`config.mk`:
```
export PLATFORM = ihp-sg13g2
export DESIGN_NAME = read_logic
export DESIGN_NICKNAME = d
export VERILOG_FILES = /design/src/rtl/fifo_pkg.sv /design/src/rtl/fifo_ptr_ctr.sv /design/src/rtl/read_logic.sv
export SDC_FILE = /design/constraint.sdc
export NUM_CORES = 1
export LEC_CHECK = 0
export BUFFER_PORTS_ARGS = -buffer_cell sg13g2_buf_2
export CORE_AREA = 18 18 81 84
export DETAILED_ROUTE_END_ITERATION = 10
export DIE_AREA = 0 0 99 102
export GPL_TIMING_DRIVEN = 0
export PLACE_DENSITY_LB_ADDON = 0.08
export SLEW_MARGIN = 20
export SYNTH_ARGS = -nofsm -noshare
export SYNTH_HDL_FRONTEND = slang
export SYNTH_SLANG_ARGS = --single-unit
```
`constraint.sdc`:
```
create_clock -name clk -period 0.8 [get_ports clk]
set_clock_uncertainty 0.05 [all_clocks]
set_input_delay 0.16 -clock clk [delete_from_list [all_inputs] [get_ports clk]]
set_output_delay 0.16 -clock clk [all_outputs]
set_load 0.05 [all_outputs]
```
`src/rtl/fifo_pkg.sv`:
```
// Shared FIFO definitions: default geometry and the pointer-wrap helper used by
// both the read and write pointer counters.
package fifo_pkg;

  localparam int MEM_SIZE_DEF  = 4;
  localparam int WORD_SIZE_DEF = 6;
  localparam int PTR_DEF       = 3;

  // Explicit wrap at mem_size-1 so non-power-of-two depths work.
  function automatic logic [31:0] next_ptr(input logic [31:0] ptr,
                                           input logic [31:0] mem_size = 32'(MEM_SIZE_DEF));
    logic [31:0] nxt;
    if (ptr == (mem_size - 32'd1)) begin
      nxt = 32'd0;
    end else begin
      nxt = ptr + 32'd1;
    end
    return nxt;
  endfunction

endpackage

```
`src/rtl/fifo_ptr_ctr.sv`:
```
// FIFO pointer counter: advances on en, wraps at MEM_SIZE-1, synchronous
// active-low clear. Shared by the read and write sides.
module fifo_ptr_ctr
  import fifo_pkg::*;
#(
  parameter int MEM_SIZE = MEM_SIZE_DEF,
  parameter int PTR      = PTR_DEF
) (
  input  logic           clk,
  input  logic           reset,
  input  logic           en,
  output logic [PTR-1:0] ptr
);

  logic [PTR-1:0] ptr_d;
  logic [PTR-1:0] ptr_q;

  always_comb begin
    ptr_d = ptr_q;
    if (en) begin
      ptr_d = PTR'(next_ptr(32'(ptr_q), 32'(MEM_SIZE)));
    end else begin
      ptr_d = ptr_q;
    end
  end

  always_ff @(posedge clk) begin
    if (!reset) begin
      ptr_q <= {PTR{1'b0}};
    end else begin
      ptr_q <= ptr_d;
    end
  end

  assign ptr = ptr_q;

endmodule

```
`src/rtl/read_logic.sv`:
```
// Read-side control for the synchronous FIFO: pop decision, read pointer and
// registered output word. Define READ_UNDERFLOW_EN to add the sticky underflow flag.
module read_logic
  import fifo_pkg::*;
#(
  parameter int MEM_SIZE  = MEM_SIZE_DEF,
  parameter int WORD_SIZE = WORD_SIZE_DEF,
  parameter int PTR       = PTR_DEF
) (
  input  logic                 clk,
  input  logic                 reset,
  input  logic                 fifo_rd,
  input  logic                 fifo_wr,
  input  logic                 fifo_empty,
  input  logic [WORD_SIZE-1:0] mem_rdata,
  output logic [PTR-1:0]       rd_ptr,
  output logic                 pop,
  output logic [WORD_SIZE-1:0] data_out,
  output logic                 data_valid
`ifdef READ_UNDERFLOW_EN
  ,
  output logic                 underflow
`endif
);

  logic                 pop_s;
  logic [WORD_SIZE-1:0] data_out_d;
  logic [WORD_SIZE-1:0] data_out_q;
  logic                 data_valid_d;
  logic                 data_valid_q;

  // A write into an empty FIFO is not yet readable, so fifo_wr never gates the pop.
  logic unused_fifo_wr;
  assign unused_fifo_wr = fifo_wr;

  assign pop_s = reset & fifo_rd & ~fifo_empty;
  assign pop   = pop_s;

  fifo_ptr_ctr #(
    .MEM_SIZE (MEM_SIZE),
    .PTR      (PTR)
  ) u_rd_ptr (
    .clk   (clk),
    .reset (reset),
    .en    (pop_s),
    .ptr   (rd_ptr)
  );

  always_comb begin
    data_out_d   = data_out_q;
    data_valid_d = 1'b0;
    if (pop_s) begin
      data_out_d   = mem_rdata;
      data_valid_d = 1'b1;
    end else begin
      data_out_d   = data_out_q;
      data_valid_d = 1'b0;
    end
  end

  always_ff @(posedge clk) begin
    if (!reset) begin
      data_out_q   <= {WORD_SIZE{1'b0}};
      data_valid_q <= 1'b0;
    end else begin
      data_out_q   <= data_out_d;
      data_valid_q <= data_valid_d;
    end
  end

  assign data_out   = data_out_q;
  assign data_valid = data_valid_q;

`ifdef READ_UNDERFLOW_EN
  logic underflow_d;
  logic underflow_q;

  // Sticky until reset; set by any read attempted while empty.
  always_comb begin
    underflow_d = underflow_q;
    if (fifo_rd & fifo_empty) begin
      underflow_d = 1'b1;
    end else begin
      underflow_d = underflow_q;
    end
  end

  always_ff @(posedge clk) begin
    if (!reset) begin
      underflow_q <= 1'b0;
    end else begin
      underflow_q <= underflow_d;
    end
  end

  assign underflow = underflow_q;
`endif

endmodule

```
==> key figures, run 1 <==
Run status
  – Status: finished clean

Job
  – Max-Cap Viols: 0

Global route
  – First-pass GRT wire length: around 2400 um
  – Gr usage total: between 2 and 2.5%
  – Largest net degree at the start of global routing: 9
  – Initial antenna violation count: 0
  – Vias in the first global route: between 300 and 400
  – GR Overflow Total: 0

Placement
  – Placed cell areas: 1070 um2
  – Count of input and output buffers: 20
  – GPL Wtd Cong: between 0.4 and 0.5
  – Setup WS pre-CTS: -0.313 ns

Floorplan
  – I/O pin total: 22
  – Die outline width: between 90 and 100 um
  – Placeable Area: between 4000 and 5000 um2
  – Tap Count: 0
  – Die height: a little over 100 um
  – Die area: between 10000 and 15000 um2
  – Initial core utilization: about a fifth
  – Num rows: 17

Setup path
  – Reg2Reg Depth: 3
  – Req. time, crit path: 0.59 ns
  – Cell Chain, Critical Path: buf_16 > nor2b_2 > buf_8 > and2_1 > buf_8
  – Critical Path Stages: 5
  – CP endpoint kind: output pin
  – Sum of buffers and inverters on the critical path: 3
  – Setup crit start kind: input port
  – Family with the most delay on the worst path: buffers and inverters
  – Critical path's most frequent cell: buf_8
  – WP data arrival: between 0.5 and 0.6 ns
  – Critical path class: input port to output pin
  – Worst stage delay on the critical path: 0.10 ns
  – Critical path peak fanout: 3
  – Worst path slowest cell: nor2b_2

Synth
  – Post-synth top area share: about 61%
  – Xor-xnor portion of the synthesized cell area: 3.61%
  – Unique masters post-synth: 12
  – Sequential share of the synthesized area: between 60% and 70%
  – Flops & latches, synth: 10
  – YS warnings: 1
  – Post-synthesis simple-gate area fraction: roughly 17%
  – Syn avg cell area: 23.0 um2
  – Compound-Gate Fraction of Synth Area: 0%
  – Post-synth top area cell: dfrbpq_1
  – Syn Std Cell Area: roughly 800 um2
  – Mux share of post-synthesis cell area: 13.5%
  – Post-synthesis cell count: 35
  – Largest family of logic cells by synthesized area: simple AND/OR/NAND/NOR gates
  – Top cells by area, synth: dfrbpq_1, mux2_1, and2_1

Timing
  – Worst setup margin: 0.0140 ns
  – Setup violations, final: 0
  – Final setup TNS: 0 ns
  – Max-fanout violation count: 0
  – Tcrit/Tclk final: a little over nine tenths
  – Slew margin rel.: between 90 and 100%
  – Minimum clock period: between 0.7 and 0.8 ns
  – Tightest Pin Transition: around 0.12 ns
  – Max Freq: roughly 1.3 GHz
  – Unrepaired setup endpoints after global routing: true
  – Hold Vio Cnt, Final: 0
  – Max Slew Vio Count: 0

Power
  – Combinational power share: between 10 and 15%
  – Psw: just under 200 uW
  – Pint: roughly 870 uW
  – Sw Ratio: a little under a fifth
  – Max VDD drop: 3100 uV
  – Reg power frac: 66.7%
  – P per Cell Area: 883 nW/um2
  – Clock power frac: roughly a fifth
  – P_leak: 0.182 uW

Layout
  – Fill count: about 280
  – Antenna diodes: 0
  – Seq. cell area: between 400 and 500 um2
  – Nets: just over 80
  – Multi-input gate area: 276 um2
  – Design area: around 1200 um2
  – Share of layout cells above drive strength 1: 42.3%
  – Area growth from synthesis to layout: 49.4%

Route
  – Drt pass-1 iters: 2
  – DR WL/cell: between 20 and 25 um
  – # DRC: 0
  – DR iter-0 viols: 16
  – Vias per inst: around 4.2
  – Routed via count: just under 300
  – WL final: roughly 1600 um
  – Routed Antenna Nets: 0

Worst hold path
  – Hold Path Depth: 2
  – Hold Path Class: input port to register

Clock network
  – Clock root buffer: buf_2
  – CTS tree: built
  – CTS Sinks: 10
  – Clock slew at reported path FFs: 0.06 ns
  – Clock tree buffer depth: 2
  – Inserted Clock Buffers: 3
  – Cts hold-fix bufs: 0
  – H-Tree Depth: 1
  – Worst-Skew Late Latency: between 0.15 and 0.2 ns
-- kinds of logic (layout without fill, tap and decap cells) --
kind of cell,count (synthesis),in the layout
XOR/XNOR,2,2
multiplexers,6,6
other,1,10
flip-flops,10,10
buffers and inverters,2,29
AND/OR/NAND/NOR,14,14
-- synthesized netlist by cell type --
| cell type | n |
|---|---|
| and2_1 | 10 |
| dfrbpq_1 | 10 |
| mux2_1 | 6 |
| and3_1 | 1 |
| buf_1 | 1 |
| buf_8 | 1 |
| nand3_1 | 1 |
| nand3b_1 | 1 |
| nor2b_2 | 1 |
| tiehi | 1 |
| xnor2_1 | 1 |
| xor2_1 | 1 |
-- layout make-up --
type,count,share of cell area [%]
Sequential cell,10,41.1
Timing Repair Buffer,23,23.1
Buffer,2,3.93
Multi-Input combinational cell,22,23.0
Tie cell,10,6.04
Clock buffer,4,2.87
-- stage by stage --
step | power (uW) | utilization (%) | instances | hold WS (ns)
CTS | 1080 | 30.5 | 72 | 0.100
detailed placement | 851 | 26.6 | 66 | 0.225
finish | 1060 | 30.0 | 71 | 0.118
global route | 1110 | 30.0 | 71 | 0.101
global placement | 849 | 26.2 | 64 | 0.219
floorplan | 806 | - | 44 | 0.206
-- metal layers --
layer	wire, um	share of wire, %	GRT usage (%)
Metal5	0	0	0
Metal4	0	0	0
Metal3	716	45	3.83
Metal2	887	55	6.21
-- worst paths after layout --
kind	start	end	slack, ns
min reg2reg	u_rd_ptr.ptr[2]	u_rd_ptr.ptr[2]	0.25
max reg2reg	u_rd_ptr.ptr[0]	u_rd_ptr.ptr[1]	0.15
min	reset	u_rd_ptr.ptr[2]	0.12
max	fifo_rd	pop	0.01
-- state kept, by name, summed over array words and instances, names as in the netlist --
signal        cells
data_out          6
data_valid        1
u_rd_ptr.ptr      3
-- what timing repair did --
action / CTS / global route
pin swaps: 0 / 1
resized for setup: 11 / 4
endpoints found under the setup margin: 7 / 7
setup buffers: 2 / 0
-- cells in the final DEF, fill, tap and decap left out --
cell,n
xor2_1,1
nand3_1,1
buf_8,4
tiehi,10
dfrbpq_1,8
nand3b_1,1
and2_1,10
xnor2_1,1
buf_16,1
dfrbpq_2,2
mux2_1,6
buf_1,2
buf_2,21
buf_4,1
and3_1,1
nor2b_2,1
-- power by group through the flow --
stage	clock network, uW	registers [uW]	logic [uW]
floorplan	0	753	52.7
global placement	0	720	129
detailed placement	0	720	132
CTS	209	707	160
global route	234	707	164
finish	201	707	152
Power figures use the tool's default switching activity.
==> run 2: changes to the inputs <==
- SYNTH_HIERARCHICAL: not set -> 1
==> key figures, run 2 <==
Synth
  – Post-synthesis cell count: 43 (was 35)
  – Top cells by area, synth: dfrbpq_1, and2_1, mux2_1 (was dfrbpq_1, mux2_1, and2_1)
  – Synth cell count leaders: and2_1, dfrbpq_1, mux2_1 (unchanged)
  – Ys flop type: dfrbpq_1 (unchanged)
  – YS warnings: 4 (was 1)
  – Syn Std Cell Area: 873 um2 (was 804 um2)
  – Sequential share of the synthesized area: 56.1% (was 60.9%)
  – Unique masters post-synth: 12 (unchanged)
  – Post-synth top area share: 56.1% (was 60.9%)
  – Post-synth top area cell: dfrbpq_1 (unchanged)
  – Flops & latches, synth: 10 (unchanged)
  – Count leader, synth: and2_1
  – Syn avg cell area: 20.3 um2 (was 23.0 um2)

Timing
  – Worst hold slack: 0.106 ns (was 0.118 ns)
  – Max Slew Vio Count: 0 (unchanged)
  – Max-fanout violation count: 0 (unchanged)
  – Hold Vio Cnt, Final: 0 (unchanged)
  – Unrepaired setup endpoints after global routing: false (was true)
  – Slew margin rel.: 92.2% (was 95.3%)
  – Tcrit/Tclk final: 95.4% (was 98.2%)
  – Setup violations, final: 0 (unchanged)
  – Minimum clock period: 0.763 ns (was 0.786 ns)
  – Tightest Pin Transition: 0.196 ns (was 0.117 ns)
  – Max Freq: 1.31 GHz (was 1.27 GHz)

Route
  – Drt pass-1 iters: 2 (unchanged)
  – Vias per inst: 4.19 (was 4.17)
  – WL final: 1690 um (was 1600 um)
  – DR iter-0 viols: 6 (was 16)
  – Routed Antenna Nets: 0 (unchanged)
  – Routed via count: 327 (was 296)
  – # DRC: 0 (unchanged)
  – DR WL/cell: 21.7 um (was 22.6 um)

Setup path
  – R2r setup slk: 0.16 ns (was 0.15 ns)
  – Critical path peak fanout: 3 (unchanged)
  – Req. time, crit path: 0.59 ns (about the same)
  – Setup crit start kind: input port (unchanged)
  – Reg-to-Reg Start: u_rd_ptr/ptr[0] (was u_rd_ptr.ptr[0])
  – CP endpoint kind: output pin (unchanged)
  – WP data arrival: 0.55 ns (was 0.58 ns)
  – FF-to-FF End: u_rd_ptr/ptr[1] (was u_rd_ptr.ptr[1])
  – Critical path class: input port to output pin (unchanged)
  – Reg2Reg Depth: 2 (was 3)

Global route
  – GR Overflow Total: 0 (unchanged)
  – Initial antenna violation count: 0 (unchanged)
  – First-pass GRT wire length: 2760 um (was 2450 um)
  – Gr usage total: 2.71% (was 2.45%)
  – Vias in the first global route: 385 (was 338)
  – Largest net degree at the start of global routing: 8 (was 9)

Layout
  – Final core occ: 32.4% (was 30.0%)
  – Share of layout cells above drive strength 1: 37.2% (was 42.3%)
  – Commonest non-fill, non-tap cell in the layout: buf_2 (unchanged)
  – Max reg flops: 6 (unchanged)
  – Design area: 1300 um2 (was 1200 um2)
  – Area growth from synthesis to layout: 49.1% (was 49.4%)
  – Antenna diodes: 0 (unchanged)
  – Most frequent cells in the layout: buf_2, and2_1, tiehi, dfrbpq_1, mux2_1 (unchanged)
  – Final Non-Filler Cells: 78 (was 71)
  – Nets: 91 (was 83)

Worst hold path
  – Worst hold start: reset (unchanged)
  – Hold Path Class: input port to register (unchanged)
  – Worst Hold End: u_rd_ptr/ptr[0] (was u_rd_ptr.ptr[2])
  – Hold Path Depth: 2 (unchanged)

Floorplan
  – Die height: 102 um (unchanged)
  – I/O pin total: 22 (unchanged)
  – Placeable Area: 4010 um2 (unchanged)
  – Num rows: 17 (unchanged)
  – Tap Count: 0 (unchanged)
  – Die outline width: 99 um (unchanged)
  – Die area: 10100 um2 (unchanged)
  – Initial core utilization: 21.8% (was 20.0%)

Placement
  – GPL Wtd Cong: 0.489 (was 0.468)
  – Placed cell areas: 1130 um2 (was 1070 um2)
  – Post-DP HPWL: about 1300 um
  – Count of input and output buffers: 20 (unchanged)
  – Placed cell count: 73 (was 66)

Clock network
  – Clock root buffer: buf_2 (unchanged)
  – CTS Sinks: 10 (unchanged)
  – Worst-Skew Late Latency: 0.16 ns (about the same)
  – CTS tree: built (unchanged)
  – Cts hold-fix bufs: 0 (unchanged)
  – Clock slew at reported path FFs: 0.06 ns (about the same)
  – H-Tree Depth: 1 (unchanged)
  – Clock tree buffer depth: 2 (unchanged)
  – Inserted Clock Buffers: 3 (unchanged)

Power
  – P_leak: 0.176 uW (was 0.182 uW)
  – P per Cell Area: 796 nW/um2 (was 883 nW/um2)
  – Max VDD drop: 5000 uV (was 3100 uV)

Job
  – Max-Cap Viols: 0 (unchanged)

Run status
  – Status: finished clean (unchanged)
run 2: layout make-up:
class,instances,area [um2]
repair buffers,26,372
multi-input cells,29,337
flip-flops and latches,10,492
clock buffers,3,27.2
tie cells,10,72.6
fillers,276,2710
run 2: critical path, stage by stage:
cell     delay [ns]
buf_8          0.05
nor2b_2        0.11
and2_2         0.14
buf_8          0.09
run 2: worst max path at each step:
stage / from / to / slack (ns)
after global placement: reset / u_rd_ptr/ptr[1] / -0.21
after global routing: u_rd_ptr/ptr[0] / rd_ptr[0] / 0.008
final: fifo_rd / pop / 0.04
after floorplan: fifo_rd / u_rd_ptr/ptr[1] / -0.19
after CTS: reset / pop / -0.03
after detailed placement: reset / u_rd_ptr/ptr[1] / -0.48
run 2: report_power, final:
part           internal (uW)  total [uW]  switching, uW
Clock                   74.7         177            102
Combinational           83.7         157           72.8
Sequential               696         702           5.81
Total                    855        1040            181
run 2: metrics by stage:
stage	worst slack (ns)	setup TNS, ns	power, uW
final	0.0369	0	1040
after global routing	0.00833	0	1080
after CTS	-0.0307	-0.0307	1060
after detailed placement	-0.480	-2.96	841
after global placement	-0.210	-0.584	838
after floorplan	-0.190	-0.405	797
run 2: what timing repair did:
item                                    CTS  global route
pin swaps                                 1             1
gates resized for setup                  14             3
setup buffers                             4             0
endpoints found under the setup margin    8             2
run 2: kinds of logic after synthesis:
logic type             count (synthesis)  synth area share [%]
AO/OA/AOI/OAI                          1                  1.04
AND/OR/NAND/NOR                       20                  21.2
buffers and inverters                  2                  3.74
XOR/XNOR                               1                  1.66
flip-flops                            10                  56.1
other                                  2                  1.66
multiplexers                           7                  14.6
run 2: layer usage:
metal | global-route usage, % | routed length, um
Metal2 | 6.96 | 948
Metal3 | 4.16 | 745
Metal4 | 0 | 0
Metal5 | 0 | 0
